--- src/rtl/lc3_dp_pkg.sv ---
// Shared types for the multi-cycle LC-3 datapath: control word layout, mux selects and memory FSM states.
package lc3_dp_pkg;

  typedef enum logic [2:0] {
    GATE_NONE   = 3'd0,
    GATE_PC     = 3'd1,
    GATE_MARMUX = 3'd2,
    GATE_ALU    = 3'd3,
    GATE_MDR    = 3'd4,
    GATE_PC_M1  = 3'd5
  } gate_e;

  typedef enum logic [1:0] {
    ALU_ADD   = 2'd0,
    ALU_AND   = 2'd1,
    ALU_NOT   = 2'd2,
    ALU_PASSA = 2'd3
  } aluk_e;

  typedef enum logic {
    ADDR1_PC  = 1'b0,
    ADDR1_SR1 = 1'b1
  } addr1_e;

  typedef enum logic [1:0] {
    ADDR2_ZERO  = 2'd0,
    ADDR2_OFF6  = 2'd1,
    ADDR2_OFF9  = 2'd2,
    ADDR2_OFF11 = 2'd3
  } addr2_e;

  typedef enum logic [1:0] {
    PCMUX_INC  = 2'd0,
    PCMUX_BUS  = 2'd1,
    PCMUX_ADDR = 2'd2
  } pcmux_e;

  typedef enum logic {
    MARMUX_ADDR  = 1'b0,
    MARMUX_ZEXT8 = 1'b1
  } marmux_e;

  typedef enum logic {
    ST_IDLE = 1'b0,
    ST_MEM  = 1'b1
  } mem_state_e;

  // Register indices are sized for the largest supported file; the datapath uses the low bits.
  localparam int REG_IDX_W = 5;

  typedef struct packed {
    gate_e                gate;
    aluk_e                aluk;
    addr1_e               addr1;
    addr2_e               addr2;
    pcmux_e               pcmux;
    marmux_e              marmux;
    logic                 ld_pc;
    logic                 ld_ir;
    logic                 ld_reg;
    logic                 ld_mar;
    logic                 ld_mdr;
    logic                 ld_cc;
    logic                 ld_ben;
    logic                 ld_psr;
    logic                 mem_en;
    logic                 mem_we;
    logic [REG_IDX_W-1:0] dr;
    logic [REG_IDX_W-1:0] sr1;
    logic [REG_IDX_W-1:0] sr2;
  } dm_ctrl_t;

  localparam int CTRL_W = $bits(dm_ctrl_t);

  function automatic logic calc_ben(input logic [2:0] irNzp, input logic n, input logic z,
                                    input logic p);
    return (irNzp[2] & n) | (irNzp[1] & z) | (irNzp[0] & p);
  endfunction

endpackage

--- src/rtl/lc3_dp_regfile.sv ---
// General-purpose register file: NREG x DW, two asynchronous read ports, one synchronous write port.
module lc3_dp_regfile #(
  parameter int DW   = 16,
  parameter int NREG = 8,
  parameter int AW   = $clog2(NREG)
) (
  input  logic          clk,
  input  logic          rst_n,
  input  logic          i_wr_en,
  input  logic [AW-1:0] i_wr_addr,
  input  logic [DW-1:0] i_wr_data,
  input  logic [AW-1:0] i_rd_addr_a,
  input  logic [AW-1:0] i_rd_addr_b,
  output logic [DW-1:0] o_rd_data_a,
  output logic [DW-1:0] o_rd_data_b
);

  logic [DW-1:0] r_regs [NREG];

  always_ff @(posedge clk) begin
    if (!rst_n) begin
      for (int i = 0; i < NREG; i++) begin
        r_regs[i] <= '0;
      end
    end else if (i_wr_en) begin
      r_regs[i_wr_addr] <= i_wr_data;
    end
  end

  assign o_rd_data_a = r_regs[i_rd_addr_a];
  assign o_rd_data_b = r_regs[i_rd_addr_b];

endmodule

--- src/rtl/lc3_datapath_mc.sv ---
// Multi-cycle LC-3 datapath around a single internal bus with a req/ack memory port.
// Define LC3_DATAPATH_ACV_EN to enable user-mode access-violation checking on MAR.
module lc3_datapath_mc
  import lc3_dp_pkg::*;
#(
  parameter int          DW       = 16,
  parameter int          NREG     = 8,
  parameter logic [15:0] RESET_PC = 16'h3000,
  parameter logic [15:0] USER_LO  = 16'h3000,
  parameter logic [15:0] IO_BASE  = 16'hFE00
) (
  input  logic          clk,
  input  logic          rst_n,
  input  dm_ctrl_t      i_ctrl,
  input  logic          i_ctrl_vld,
  output logic          o_ctrl_rdy,
  output logic          o_mem_req,
  output logic          o_mem_we,
  output logic [DW-1:0] o_mem_addr,
  output logic [DW-1:0] o_mem_wdata,
  input  logic [DW-1:0] i_mem_rdata,
  input  logic          i_mem_ack,
  output logic [3:0]    o_ir_op,
  output logic          o_ir_b11,
  output logic          o_ben,
  output logic          o_psr_15,
  output logic          o_acv
);

  localparam int AW = $clog2(NREG);

  mem_state_e    r_state;
  logic [DW-1:0] r_pc;
  logic [15:0]   r_ir;
  logic [DW-1:0] r_mar;
  logic [DW-1:0] r_mdr;
  logic          r_n;
  logic          r_z;
  logic          r_p;
  logic          r_ben;
  logic          r_psr15;
  logic          r_memWe;

  logic [DW-1:0] w_bus;
  logic [DW-1:0] w_sr1;
  logic [DW-1:0] w_sr2;
  logic [DW-1:0] w_aluB;
  logic [DW-1:0] w_aluOut;
  logic [DW-1:0] w_addr1;
  logic [DW-1:0] w_addr2;
  logic [DW-1:0] w_addrSum;
  logic [DW-1:0] w_marmux;
  logic [DW-1:0] w_pcNext;
  logic [DW-1:0] w_sext5;
  logic [DW-1:0] w_sext6;
  logic [DW-1:0] w_sext9;
  logic [DW-1:0] w_sext11;
  logic          w_accept;
  logic          w_acv;
  logic          w_busN;
  logic          w_busZ;
  logic          w_unusedIdx;

  assign w_accept = i_ctrl_vld && (r_state == ST_IDLE);

  assign w_sext5  = {{(DW-5){r_ir[4]}},   r_ir[4:0]};
  assign w_sext6  = {{(DW-6){r_ir[5]}},   r_ir[5:0]};
  assign w_sext9  = {{(DW-9){r_ir[8]}},   r_ir[8:0]};
  assign w_sext11 = {{(DW-11){r_ir[10]}}, r_ir[10:0]};

  lc3_dp_regfile #(
    .DW   (DW),
    .NREG (NREG),
    .AW   (AW)
  ) u_regfile (
    .clk         (clk),
    .rst_n       (rst_n),
    .i_wr_en     (w_accept && i_ctrl.ld_reg),
    .i_wr_addr   (i_ctrl.dr[AW-1:0]),
    .i_wr_data   (w_bus),
    .i_rd_addr_a (i_ctrl.sr1[AW-1:0]),
    .i_rd_addr_b (i_ctrl.sr2[AW-1:0]),
    .o_rd_data_a (w_sr1),
    .o_rd_data_b (w_sr2)
  );

  // Index bits above log2(NREG) are don't-care for smaller register files.
  assign w_unusedIdx = ^{i_ctrl.dr, i_ctrl.sr1, i_ctrl.sr2};

  assign w_aluB = r_ir[5] ? w_sext5 : w_sr2;

  always_comb begin
    w_aluOut = w_sr1;
    case (i_ctrl.aluk)
      ALU_ADD:   w_aluOut = w_sr1 + w_aluB;
      ALU_AND:   w_aluOut = w_sr1 & w_aluB;
      ALU_NOT:   w_aluOut = ~w_sr1;
      ALU_PASSA: w_aluOut = w_sr1;
      default:   w_aluOut = w_sr1;
    endcase
  end

  assign w_addr1 = (i_ctrl.addr1 == ADDR1_SR1) ? w_sr1 : r_pc;

  always_comb begin
    w_addr2 = '0;
    case (i_ctrl.addr2)
      ADDR2_ZERO:  w_addr2 = '0;
      ADDR2_OFF6:  w_addr2 = w_sext6;
      ADDR2_OFF9:  w_addr2 = w_sext9;
      ADDR2_OFF11: w_addr2 = w_sext11;
      default:     w_addr2 = '0;
    endcase
  end

  assign w_addrSum = w_addr1 + w_addr2;
  assign w_marmux  = (i_ctrl.marmux == MARMUX_ZEXT8) ? DW'(r_ir[7:0]) : w_addrSum;

  always_comb begin
    w_bus = '0;
    case (i_ctrl.gate)
      GATE_NONE:   w_bus = '0;
      GATE_PC:     w_bus = r_pc;
      GATE_MARMUX: w_bus = w_marmux;
      GATE_ALU:    w_bus = w_aluOut;
      GATE_MDR:    w_bus = r_mdr;
      GATE_PC_M1:  w_bus = r_pc - DW'(1);
      default:     w_bus = '0;
    endcase
  end

  always_comb begin
    w_pcNext = r_pc + DW'(1);
    case (i_ctrl.pcmux)
      PCMUX_INC:  w_pcNext = r_pc + DW'(1);
      PCMUX_BUS:  w_pcNext = w_bus;
      PCMUX_ADDR: w_pcNext = w_addrSum;
      default:    w_pcNext = r_pc + DW'(1);
    endcase
  end

  assign w_busN = w_bus[DW-1];
  assign w_busZ = (w_bus == '0);

`ifdef LC3_DATAPATH_ACV_EN
  assign w_acv = r_psr15 && ((r_mar < DW'(USER_LO)) || (r_mar >= DW'(IO_BASE)));
`else
  logic w_unusedCfg;
  assign w_unusedCfg = ^{USER_LO, IO_BASE};
  assign w_acv       = 1'b0;
`endif

  // Architectural registers and the memory FSM share one edge so that every load in an
  // accepted word, including the transition into MEM, lands together.
  always_ff @(posedge clk) begin
    if (!rst_n) begin
      r_state <= ST_IDLE;
      r_pc    <= DW'(RESET_PC);
      r_ir    <= '0;
      r_mar   <= '0;
      r_mdr   <= '0;
      r_n     <= 1'b0;
      r_z     <= 1'b1;
      r_p     <= 1'b0;
      r_ben   <= 1'b0;
      r_psr15 <= 1'b0;
      r_memWe <= 1'b0;
    end else begin
      if (w_accept) begin
        if (i_ctrl.ld_pc)  r_pc    <= w_pcNext;
        if (i_ctrl.ld_ir)  r_ir    <= w_bus[15:0];
        if (i_ctrl.ld_mar) r_mar   <= w_bus;
        if (i_ctrl.ld_psr) r_psr15 <= w_bus[15];
        if (i_ctrl.ld_mdr && !i_ctrl.mem_en) r_mdr <= w_bus;
        if (i_ctrl.ld_cc) begin
          r_n <= w_busN;
          r_z <= w_busZ;
          r_p <= !w_busN && !w_busZ;
        end
        if (i_ctrl.ld_ben) r_ben <= calc_ben(r_ir[11:9], r_n, r_z, r_p);
        if (i_ctrl.mem_en && !w_acv) begin
          r_state <= ST_MEM;
          r_memWe <= i_ctrl.mem_we;
        end
      end
      if ((r_state == ST_MEM) && i_mem_ack) begin
        r_state <= ST_IDLE;
        r_memWe <= 1'b0;
        if (!r_memWe) r_mdr <= i_mem_rdata;
      end
    end
  end

  assign o_ctrl_rdy  = (r_state == ST_IDLE);
  assign o_mem_req   = (r_state == ST_MEM);
  assign o_mem_we    = r_memWe;
  assign o_mem_addr  = r_mar;
  assign o_mem_wdata = r_mdr;
  assign o_ir_op     = r_ir[15:12];
  assign o_ir_b11    = r_ir[11];
  assign o_ben       = r_ben;
  assign o_psr_15    = r_psr15;
  assign o_acv       = w_acv;

endmodule
--- config.mk ---
export PLATFORM = asap7
export DESIGN_NAME = lc3_datapath_mc
export DESIGN_NICKNAME = d
export VERILOG_FILES = /design/src/rtl/lc3_dp_pkg.sv /design/src/rtl/lc3_dp_regfile.sv /design/src/rtl/lc3_datapath_mc.sv
export SDC_FILE = /design/constraint.sdc
export NUM_CORES = 1
export LEC_CHECK = 0
export ABC_AREA = 1
export BUFFER_PORTS_ARGS = -buffer_cell BUFx2_ASAP7_75t_R
export CAP_MARGIN = 20
export CELL_PAD_IN_SITES_DETAIL_PLACEMENT = 1
export CELL_PAD_IN_SITES_GLOBAL_PLACEMENT = 2
export CORE_MARGIN = 1
export CORE_UTILIZATION = 30
export CORNER = TC
export CTS_CLUSTER_DIAMETER = 40
export DETAILED_ROUTE_END_ITERATION = 10
export MAX_ROUTING_LAYER = M5
export PLACE_DENSITY = 0.63
export SYNTH_ARGS = -nofsm -noshare
export SYNTH_HDL_FRONTEND = slang
export SYNTH_SLANG_ARGS = --single-unit
--- constraint.sdc ---
# times in ps, capacitances in fF
create_clock -name clk -period 780 [get_ports clk]
set_input_delay 78 -clock clk [delete_from_list [all_inputs] [get_ports clk]]
set_output_delay 78 -clock clk [all_outputs]
set_load 10 [all_outputs]
# Yosys cells after proc, flatten, opt, wreduce, memory -nomap -nowiden
# Memory sizes are Yosys's and may differ from the RTL's.
# Index checks and enable logic that the tools add are counted.
# Widths: inputs -> output; s select.
# classes
add_sub_neg	4
n_eq_ne	13
mux	18
bitwise_logic	9
reduce_logical	20
# op_table
operator	n
$mux 16	8
$pmux 16 s4	2
$pmux 16 s5	1
$add 16x16->16	2
$pmux 16 s2	1
$add 16x1->16 const B	1
$and 16x16->16	1
$logic_not 16->1	1
$not 16->16	1
$reduce_or 16->1	1
$sub 16x1->16 const B	1
$reduce_and 2->1	7
$eq 2x2->1 const B	5
$eq 2x1->1 const B	3
$eq 3x2->1 const B	2
$eq 3x3->1 const B	2
$logic_and 1x1->1	5
$mux 1	5
$logic_not 2->1	2
$and 1x1->1	3
$eq 3x1->1 const B	1
$logic_not 1->1	3
$mux 3	1
$not 1->1	2
2 further kinds	3
# totals
reg_bits	71
ram_bits	128
inputBits	56
output_inout_bits	43
wordCells	76
mem_count	1
# mem_list
memory	words	width	rd	rd_ports_with_merged_regs	wr	line	source
u_regfile.r_regs	8	16	2	0	8	lc3_dp_regfile.sv:18	logic [DW-1:0] r_regs [NREG];

# Depth between registers and ports, before layout
# Gate-level depths: netlist (run 1).
# logic_depth
depth_word	9
mapped_depth	25
ltp_nobuf	23

# Modules after synthesis
# Synthesis (run 1) repeated with hierarchy kept, for this count alone.
# unflattened
hier_cells	2256
hier_area_um2	270.226
# modules_own_cells
module	n_inst	cells_per_inst	area_each_um2	seq_area_each_um2
lc3_dp_regfile	1	1057	140.784	37.325
lc3_datapath_mc	1	1199	129.441	20.704

# Worst setup path before layout (run 1)
# Ideal clock, no wire load.
# synth_path
path_kind	input-to-reg
from	input port i_ctrl[6] (netlist name)
to	register r_p
setup_ps	21.6
t_arrival_ps	564.1
required_time_ps	758.4
slack_ps	194.2
path_stages	24
path_buffers	3
path_cell_list	BUFx6f > BUFx6f > BUFx5 > AOI21x1 > NAND2x1 > INVx2 > NOR2x1 > NOR2x1 > NAND2x1 > INVx1 > FAx1 > NOR2x1 > AOI21x1 > OAI21x1 > AOI21x1 > NAND3x1 > NOR3x1 > NAND3x1 > NOR2x1 > NAND2x1 > NOR3x1 > NAND3x1 > OAI21x1 > AOI21x1
# synth_via
elab_chain_len	8
elab_cells_between_ends	13
classes_between	add/sub (2); mux (4); bitwise (2); reduce/logical (4); memory (1)
# synth_lines
item	line	source
start, declared	lc3_datapath_mc.sv:14	input dm_ctrl_t i_ctrl,
$mem_v2 8x16 *	-	
$mux 16	lc3_datapath_mc.sv:103	assign w_addr1 = (i_ctrl.addr1 == ADDR1_SR1) ? w_sr1 : r_pc;
$add 16x16->16	lc3_datapath_mc.sv:116	assign w_addrSum = w_addr1 + w_addr2;
$mux 16	lc3_datapath_mc.sv:117	assign w_marmux = (i_ctrl.marmux == MARMUX_ZEXT8) ? DW'(r_ir[7:0]) : w_addrSum;
$pmux 16 s5 *	lc3_datapath_mc.sv:121	case (i_ctrl.gate)
$logic_not 16->1	lc3_datapath_mc.sv:143	assign w_busZ = (w_bus == '0);
$logic_not 1->1	lc3_datapath_mc.sv:178	r_p <= !w_busN && !w_busZ;
$logic_and 1x1->1 *	lc3_datapath_mc.sv:178	
end signal, assigned	lc3_datapath_mc.sv:178	
end, declared	lc3_datapath_mc.sv:39	logic r_p;
# Every way passes the cells marked *; elsewhere a longest branch is shown, timed or not.
# A chain may end at the register's enable or synchronous reset.

# Worst setup path in the final report (run 1)
# layout_path
from	input port i_ctrl[5] (netlist name)
to	register r_mar[14], in the netlist o_mem_addr[14]
# layout_via
elab_chain_len	5
elab_cells_between_ends	9
classes_between	add/sub (2); mux (4); bitwise (2); memory (1)
# layout_lines
item	line	source
$mem_v2 8x16 *	-	
$mux 16	lc3_datapath_mc.sv:103	
$add 16x16->16	lc3_datapath_mc.sv:116	
$mux 16	lc3_datapath_mc.sv:117	
$pmux 16 s5 *	lc3_datapath_mc.sv:121	
end signal, assigned	lc3_datapath_mc.sv:172	if (i_ctrl.ld_mar) r_mar <= w_bus;
end, declared	lc3_datapath_mc.sv:35	logic [DW-1:0] r_mar;
# Marked as above.

==> run_results.csv, run 1 <==
group,metric,value,unit
setup_path,critPathTopFamily,"simple AND/OR/NAND/NOR gates",
job,cap_violations,0,
synthesis,synth_seq_cells,199,
synthesis,synthCells,2259,
sta,final.setup.tns,0,ps
global_route,grt_max_degree,60,
route,drtIter0Drc,333,
sta,setup_viol,0,
sta,hold_viol,0,
setup_path,worstPathRequired,847,ps
run_status,outcome,"finished, final reports clean",
cts,htree_levels,4,
floorplan,die_h,31.27,um
floorplan,rows,108,
cts,clock_sinks,199,
global_route,grt_pass1_wl,12640,um
setup_path,cp_num_cells,20,
global_route,overflow,0,
setup_path,crit_chain,"BUFx3, INVx4, BUFx6f, NAND2x1, AND2x2, OAI21x1, AOI21x1, OAI21x1, NAND2x1, NOR2x1, NAND2x1, NOR2x1, NAND2x1, INVx1, OAI21x1, NAND2x1, OAI21x1, NOR2x2, INVx1, OA21x2",
sta,skew,10.97,ps
setup_path,rr_worst_depth,18,
setup_path,start_kind,"input port",
route,route.detailed.drc,0,
setup_path,cpMostUsedCell,"NAND2x1",
sta,whs,14.37,ps
worst_hold_path,hold_path_class,"input port to register",
floorplan,start_util,0.3017,
layout,num-nets-final,2341,
setup_path,cp-end-kind,"register",
cts,clockBufferDepth,2,
setup_path,path_buf_inv,5,
floorplan,die_x,31.27,um
power_and_ir_drop,max-vdd-ir-drop,1982,uV
cts,cts_hold_buf,0,
synthesis,synth_cell_types,43,
sta,fmax,1.447,GHz
sta,tightest_slew,212.9,ps
synthesis,yosysWarnings,1,
cts,insertion_delay,89,ps
setup_path,crit_fanout,29,
layout,drive_gt1_frac,0.1951,
sta,timing.slew.headroom,0.3346,
synthesis,yosysSeqAreaShare,0.2258,
route,ant_nets,0,
cts,cts_buffers,17,
cts,post-cts-setup-buffers,0,
power_and_ir_drop,p_leak,221.9,nW
placement,io_buffers,91,
floorplan,core-area,851.9,um^2
layout,fin_util,0.3211,
setup_path,max_stage_delay,70,ps
route,wl,9048,um
synthesis,synth.cell_area,257.0,um^2
floorplan,boundaryPins,99,
layout,n_antenna_cell,0,
route,via_per_inst,7.998,
sta,fin_crit_sh,0.8859,
sta,slew_viol_final,0,
cts,root_buffer,"BUFx8",
synthesis,avgSynthCellArea,0.1138,um^2
setup_path,crit_type,"input port to register",
route,num_vias,20530,
global_route,grt_usage,0.1447,
setup_path,worst_path_max_delay_cell,"INVx1",
global_route,grt_pass1_vias,18650,
power_and_ir_drop,power_density,3609,mW/mm^2
sta,rsz0062_at_grt,"no",
layout,syn2layout_area_growth,6.445,%
cts,cts_resized,0,
route,firstDrtPassIters,4,
sta,finalCriticalPeriod,691.0,ps
placement,place_congestion,0.6742,
cts,clk_pin_slew_worst_paths,21,ps
floorplan,dieArea,977.7,um^2
placement,hpwl,6987,um
setup_path,cp.arrival,758,ps
cts,cts_tree,"done",
power_and_ir_drop,total_power,0.9874,mW
synthesis,synth_nets,2317,
worst_hold_path,whs_path_depth,3,
route,wl_per_cell,3.525,um
==> synthesized netlist by cell type (all sizes together) <==
library cell  number  area share
OA211             14      0.0064
AND2              83       0.028
NAND3             15      0.0094
TIELO              1     0.00017
AO221              5      0.0028
AO32               9      0.0041
AO21             139       0.047
NAND2            291        0.10
NOR3               6      0.0037
OAI21            211       0.096
AOI211             2      0.0014
NOR2             215       0.076
AND3              38       0.013
BUF              119       0.046
AO22              71       0.036
OA21              95       0.038
XOR2              33       0.021
AOI221            11      0.0087
FA                 2      0.0016
AOI21            280        0.13
XNOR2              1     0.00062
DFFHQN           199        0.23
MAJ                1     0.00051
OR3               22      0.0075
AOI22              2      0.0011
AND4               1     0.00040
OAI22             60       0.034
INV              328       0.058
OR2                5      0.0017
==> layout make-up <==
cell class | instances | area [um^2]
clock inverters | 15 | 5.176
repair buffers | 124 | 10.06
flip-flops and latches | 199 | 58.03
well taps | 271 | 7.902
inverters | 328 | 14.83
clock buffers | 17 | 5.307
tie cells | 1 | 0.04374
fillers | 5015 | 578.3
multi-input cells | 1612 | 172.2
==> final timing paths <==
check	endpoint	start	slack, ps
max	o_mem_addr[14]	i_ctrl[5]	89
min	o_mem_wdata[14]	i_mem_rdata[14]	14
max reg2reg	o_mem_addr[14]	r_ir[5]	130
min reg2reg	u_regfile.r_regs[0][14]	u_regfile.r_regs[0][14]	57
==> flip-flops by register name (all words and copies together), names as in the netlist <==
signal and cells:
u_regfile.r_regs 128, o_mem_addr 16, o_mem_wdata 16, r_ir 16
r_pc 16, o_ben 1, o_mem_req 1, o_mem_we 1
o_psr_15 1, r_n 1, r_p 1, r_z 1
==> metrics by stage <==
stage	instances	worst slack, ps	cell area [um^2]
after detailed placement	2535	24.37	263.1
after global routing	2567	64.34	273.6
final	2567	88.99	273.6
after CTS	2567	117.6	273.6
after floorplan	2259	194.2	257.0
after global placement	2535	40.05	263.1
==> cell usage in the layout, fill, tap and decap left out, types with 11 or more instances in the layout <==
cell	n
AND3x1	37
BUFx3	25
OAI21x1	211
AND2x2	82
BUFx2	90
NOR2x2	14
AO22x1	71
OA21x2	95
BUFx16f	16
OA211x2	14
XOR2x2	33
NAND2x1	271
NAND2x2	20
AO21x1	139
AOI21x1	280
OR3x1	22
NOR2x1	201
AOI221x1	11
NAND3x1	15
INVx1	303
DFFHQNx1	199
INVx2	20
OAI22x1	60
==> worst register-to-register path, stage by stage (launching register included) <==
cell and delay, ps:
DFFHQNx1 59, BUFx3 39, INVx2 15, AND3x2 25
OR3x1 71, INVx3 56, OAI21x1 30, NAND2x1 27
NOR2x1 24, NAND2x1 26, NOR2x1 16, NAND2x1 19
INVx1 13, OAI21x1 14, NAND2x1 16, OAI21x1 27
NOR2x2 42, INVx1 74, OA21x2 45
==> layer usage <==
metal	wire [um]	GRT usage	up-vias
M1	-	-	7565
M2	3861	0.2636	12020
M3	4535	0.2328	817
M4	468	0.02044	127
M5	182	0.02003	0
M6	0	-	0
M7	0	-	-
==> logic make-up (layout without fill, tap and decap cells) <==
family,after synthesis,count (layout),share of synthesized area
buffers and inverters,447,484,0.1039
AO/OA/AOI/OAI,899,899,0.4027
AND/OR/NAND/NOR,676,676,0.2441
other,1,1,0.0001702
adder cells (fa/ha/maj),3,3,0.002099
XOR/XNOR,34,34,0.02122
flip-flops,199,199,0.2258
==> power breakdown <==
group | switching [mW] | total [mW] | internal [mW] | leakage, nW
Clock | 0.172 | 0.341 | 0.169 | 12.2
Sequential | 0.00886 | 0.324 | 0.315 | 43.9
Combinational | 0.220 | 0.323 | 0.102 | 166
Note: power is estimated with default switching activity, not from simulation.
==> run 2, diff against run 1 <==
Settings changed: PLACE_DENSITY 0.63 to 0.62, SYNTH_HIERARCHICAL set to 1, SYNTH_MINIMUM_KEEP_SIZE set to 0.
==> run_results.csv, run 2 <==
group,metric,value,unit
synthesis,synth_cell_types,46,
cts,clockBufferDepth,2,
synthesis,avgSynthCellArea,0.1198,um^2
power_and_ir_drop,swShare,0.3688,
global_route,use_m2,0.2112,
power_and_ir_drop,p_clk_frac,0.360,
cts,clock_sinks,199,
global_route,grt_pass1_wl,11260,um
global_route,grt_max_degree,85,
sta,skew,15.32,ps
setup_path,r2r_setup_slack,168,ps
synthesis,synth.cell_area,270.2,um^2
synthesis,netlist.area_leader.share,0.2147,
synthesis,synth_area_leaders,"DFFHQNx1, OAI21x1, NAND2x1, NAND3x1, AOI21x1",
route,num_vias,19030,
setup_path,reg2reg_from,"u_regfile/r_regs[3][1]",
synthesis,synthCells,2256,
route,firstDrtPassIters,3,
sta,finalCriticalPeriod,655.5,ps
power_and_ir_drop,internal_power,0.5894,mW
global_route,grt_pass1_vias,18040,
route,drtIter0Drc,230,
worst_hold_path,hold_path_end,"o_mem_wdata[15]",
route,ant_nets,0,
setup_path,r2r-end,"u_regfile/r_regs[0][14]",
layout,num-nets-final,2315,
floorplan,start_util,0.3036,
layout,n_antenna_cell,0,
job,cap_violations,0,
layout,drive_gt1_frac,0.2639,
worst_hold_path,hold_path_class,"input port to register",
cts,post-cts-setup-buffers,0,
sta,timing.slew.headroom,0.2402,
sta,fmax,1.526,GHz
cts,insertion_delay,92,ps
synthesis,synth_commonest_cells,"OAI21x1, INVx1, NAND2x1",
power_and_ir_drop,max-vdd-ir-drop,2062,uV
synthesis,synth_nets,2314,
sta,fin_crit_sh,0.8404,
sta,setup_viol,0,
setup_path,start_kind,"input port",
route,route.detailed.drc,0,
layout,largest_reg_flops,128,
sta,final.setup.tns,0,ps
cts,cts_resized,0,
floorplan,core-area,890.1,um^2
power_and_ir_drop,p_comb_frac,0.293,
route,via_per_inst,7.476,
floorplan,rows,110,
sta,slew_viol_final,0,
floorplan,die_x,32.01,um
route,wl,7712,um
setup_path,worstPathRequired,847,ps
layout,regMostFlops,"u_regfile/r_regs",
cts,cts_tree,"done",
synthesis,synthArstFlopShare,0,
setup_path,crit_type,"input port to register",
sta,setup_ws,124.5,ps
global_route,grtUsagem4,0.01505,
placement,hpwl,5789,um
floorplan,boundaryPins,99,
power_and_ir_drop,p_sw,0.3446,mW
placement,pre_cts_ws,78.46,ps
cts,cts_buffers,17,
cts,clk_pin_slew_worst_paths,18,ps
placement,place_congestion,0.6026,
power_and_ir_drop,power_density,3307,mW/mm^2
cts,cts_hold_buf,0,
synthesis,ys.flop_type,"DFFHQNx1",
setup_path,rr_worst_depth,20,
sta,rsz0062_at_grt,"no",
synthesis,synth.most_common_cell,"OAI21x1",
run_status,outcome,"finished, final reports clean",
synthesis,yosysSeqAreaShare,0.2147,
cts,htree_levels,4,
synthesis,yosys.area.top_type,"DFFHQNx1",
synthesis,synth_seq_cells,199,
synthesis,yosysWarnings,33,
layout,fillers,4994,
setup_path,cp.arrival,722,ps
layout,fin_util,0.3174,
floorplan,die_h,32.01,um
global_route,overflow,0,
route,wl_per_cell,3.029,um
global_route,grt_util_m3,0.1959,
cts,root_buffer,"BUFx8",
layout,final_common_cell,"OAI21x1",
worst_hold_path,whs_path_depth,3,
setup_path,cp-end-kind,"register",
placement,io_buffers,91,
layout,final_cell_mix,"OAI21x1, INVx1, NAND2x1, DFFHQNx1, NOR2x1",
power_and_ir_drop,p_leak,247.4,nW
floorplan,dieArea,0.001025,mm^2
global_route,grt-busiest-layer,"M2",
setup_path,crit_fanout,84,
global_route,grt_usage,0.1184,
worst_hold_path,hp-start,"i_mem_rdata[15]",
power_and_ir_drop,power_frac_seq,0.347,
sta,hold_viol,0,
layout,syn2layout_area_growth,4.543,%
sta,tightest_slew,243.1,ps
[run 2: changes by cell type in the layout (fill, tap and decap cells not counted), moves of 11 or more]
cell     delta
XNOR2x2    +11
INVx1      -46
OAI21x1   +138
NAND2x1    -43
AO21x1     -69
OR2x2      +62
AND2x2     +16
OAI22x1    -60
AO22x1     -71
OA21x2     +12
NAND3x2    +29
AOI21x1   -129
NAND3x1   +104
[run 2: logic make-up (layout without fill, tap and decap cells)]
| logic type | count (synthesis) | after routing | share of synthesized area |
|---|---|---|---|
| xor+xnor | 47 | 47 | 0.02800 |
| buf+inv | 429 | 443 | 0.1054 |
| other cells | 1 | 1 | 0.0001619 |
| fa+ha+maj | 3 | 3 | 0.001996 |
| compound gates | 725 | 725 | 0.3054 |
| simple gates | 852 | 852 | 0.3443 |
| flops | 199 | 199 | 0.2147 |
[run 2: per-stage QoR]
| step | cell area, um^2 | cells | power [mW] | hold slack, ps |
|---|---|---|---|---|
| after CTS | 282.5 | 2546 | 0.9422 | 7.430 |
| final | 282.5 | 2546 | 0.9342 | 10.23 |
| after detailed placement | 273.5 | 2514 | 0.6109 | 52.02 |
| after global placement | 273.5 | 2514 | 0.6094 | 51.84 |
| after floorplan | 270.2 | 2256 | 0.5720 | 50.15 |
| after global routing | 282.5 | 2546 | 0.9607 | 4.200 |
[run 2: worst max path at each step]
| stage | start | end | slack (ps) | depth (start not counted) |
|---|---|---|---|---|
| floorplan | i_ctrl[6] | r_p | 169 | 25 |
| global placement | i_ctrl[5] | u_regfile/r_regs[2][15] | 81 | 23 |
| detailed placement | i_ctrl[5] | u_regfile/r_regs[2][15] | 78 | 23 |
| CTS | i_ctrl[5] | u_regfile/r_regs[5][15] | 161 | 23 |
| global route | i_ctrl[0] | u_regfile/r_regs[5][15] | 109 | 22 |
| finish | i_ctrl[0] | u_regfile/r_regs[5][15] | 124 | 22 |
[run 2: critical path, cell delays in order]
cell	delay [ps]
BUFx4	36
BUFx10	46
OR2x2	53
AOI21x1	15
OAI21x1	13
NAND2x1	18
NAND2x1	16
INVx1	14
OAI21x1	19
NAND2x1	37
NOR2x1	30
AOI21x1	19
OAI21x1	18
AOI21x1	26
OAI21x1	20
OR2x2	28
NAND2x1	11
AOI21x1	15
NOR2x2	29
INVx2	45
NAND3x1	40
OAI21x1	16
[run 2: cell type report]
type / count / area, um^2 / share of cell area
Timing Repair Buffer: 131 / 11.01 / 0.03897
Tap cell: 276 / 8.048 / 0.02849
Multi-Input combinational cell: 1627 / 183.7 / 0.6501
Clock buffer: 21 / 6.459 / 0.02286
Tie cell: 1 / 0.04374 / 0.0001548
Clock inverter: 11 / 2.566 / 0.009083
Inverter: 280 / 12.67 / 0.04485
Sequential cell: 199 / 58.04 / 0.2055
[run 2: per-layer routing]
| metal | routed length [um] | vias up |
|---|---|---|
| M7 | 0 | - |
| M2 | 3285 | 11070 |
| M1 | - | 7329 |
| M4 | 299 | 124 |
| M3 | 3996 | 511 |
| M6 | 0 | 0 |
| M5 | 131 | 0 |
[run 2: power by group through the flow]
stage | logic [mW] | registers, mW | clock network (mW)
4_1_cts | 0.277 | 0.325 | 0.341
3_5_place_dp | 0.276 | 0.335 | 0
2_1_floorplan | 0.240 | 0.332 | 0
5_1_grt | 0.287 | 0.324 | 0.349
3_3_place_gp | 0.275 | 0.335 | 0
6_report | 0.274 | 0.324 | 0.336
==> run 3, diff against run 2 <==
Clock period 780 ps to 620 ps, I/O delays scaled along.
==> run_results.csv, run 3 (same netlist as run 2, synthesis figures left out) <==
group,metric,value,unit
run_status,outcome,"finished, final reports clean",
floorplan,dieArea,0.001025,mm^2
setup_path,worstPathRequired,692,ps
cts,insertion_delay,88,ps
setup_path,cp-end-kind,"register",
floorplan,start_util,0.3036,
cts,cts_resized,0,
floorplan,boundaryPins,99,
cts,clockBufferDepth,2,
setup_path,crit_type,"register to register",
layout,drive_gt1_frac,0.2931,
global_route,grt_max_degree,53,
cts,clk_pin_slew_worst_paths,19,ps
floorplan,die_x,32.01,um
cts,cts_buffers,17,
sta,fmax,1.765,GHz
global_route,overflow,0,
layout,n_antenna_cell,0,
cts,cts_tree,"done",
power_and_ir_drop,total_power,1.198,mW
sta,timing.slew.headroom,0.2562,
layout,syn2layout_area_growth,8.115,%
sta,whs,12.74,ps
placement,pre_cts_ws,1.814,ps
route,via_per_inst,7.300,
layout,fin_util,0.3282,
placement,hpwl,5953,um
sta,setup_ws,53.49,ps
layout,final_common_cell,"OAI21x1",
layout,final_cell_mix,"OAI21x1, INVx1, NAND2x1, DFFHQNx1, NOR2x1",
cts,htree_levels,4,
placement,placed_cells,2599,
floorplan,core-area,890.1,um^2
sta,skew,10.98,ps
power_and_ir_drop,max-vdd-ir-drop,2409,uV
floorplan,rows,110,
sta,setup_viol,0,
setup_path,start_kind,"register",
layout,largest_reg_flops,128,
global_route,grt_usage,0.1187,
route,wl,7694,um
cts,root_buffer,"BUFx8",
cts,clock_sinks,199,
sta,finalCriticalPeriod,566.5,ps
placement,place_congestion,0.6229,
route,drtIter0Drc,202,
layout,fin_area,292.2,um^2
route,ant_nets,0,
route,num_vias,19270,
power_and_ir_drop,p_leak,264.5,nW
setup_path,crit_fanout,11,
job,cap_violations,0,
worst_hold_path,hold_path_class,"input port to register",
power_and_ir_drop,power_density,4100,mW/mm^2
route,wl_per_cell,2.914,um
sta,slew_viol_final,0,
setup_path,cp.arrival,638,ps
floorplan,die_h,32.01,um
sta,rsz0062_at_grt,"no",
layout,final_cells,2640,
sta,fin_crit_sh,0.9137,
global_route,grt_pass1_vias,18690,
sta,final.setup.tns,0,ps
route,firstDrtPassIters,4,
layout,regMostFlops,"u_regfile/r_regs",
sta,hold_viol,0,
layout,num-nets-final,2410,
route,route.detailed.drc,0,
placement,io_buffers,91,
global_route,grt_pass1_wl,11340,um
placement,placed_cell_area,282.4,um^2
sta,tightest_slew,238.0,ps
-- run 3: cell count changes in the layout (fill, tap and decap cells not counted), sizes merged --
cell  change
INV       +1
BUF      +93
-- run 3: layout make-up --
class / instances / area, um^2
multi-input cells: 1627 / 183.7
flip-flops and latches: 199 / 58.04
inverters: 280 / 12.67
clock buffers: 19 / 6.182
tie cells: 1 / 0.04374
well taps: 276 / 8.048
fillers: 5112 / 598.0
clock inverters: 12 / 2.814
repair buffers: 226 / 20.69
-- run 3: worst max-delay path, cell delays in order, from the launching register on --
cell and delay [ps]:
DFFHQNx1 60, INVx1 18, NAND2x1 16, AOI21x1 15, OAI21x1 17, NAND2x1 17, AND2x2 24, OAI21x1 18
INVx1 18, FAx1 33, INVx1 17, NAND3x1 28, AOI21x1 24, AOI21x1 31, OAI21x1 20, OR2x2 27
NAND2x1 11, AOI21x1 20, NOR2x2 21, INVx1 13, BUFx6f 23, NAND3x1 35, OAI21x1 15
-- run 3: worst paths after layout --
kind	from	slack, ps	cells past startpoint	to
worst min-delay path	i_ctrl[19]	13	3	r_p
worst max register to register	u_regfile/r_regs[7][0]	53	22	u_regfile/r_regs[5][10]
worst min register to register	u_regfile/r_regs[4][3]	52	1	u_regfile/r_regs[4][3]
worst max-delay path	u_regfile/r_regs[7][0]	53	22	u_regfile/r_regs[5][10]
-- run 3: timing repair --
action | 4_1_cts | 5_1_grt
hold buffers | 10 | 0
hold endpoints to repair | 10 | 0
setup buffers | 0 | 0
-- run 3: routing by layer --
layer / vias up / GRT usage / routed length [um]
M1: 7514 / - / -
M2: 11110 / 0.2119 / 3262
M3: 509 / 0.1964 / 3975
M4: 135 / 0.01241 / 300
M5: 0 / 0.01871 / 156
M6: 0 / - / 0
M7: - / - / 0
-- run 3: power breakdown --
group,switching [mW],internal [mW],leakage (nW)
clock network,0.191,0.232,12.1
logic,0.241,0.125,208
registers,0.0113,0.397,43.9
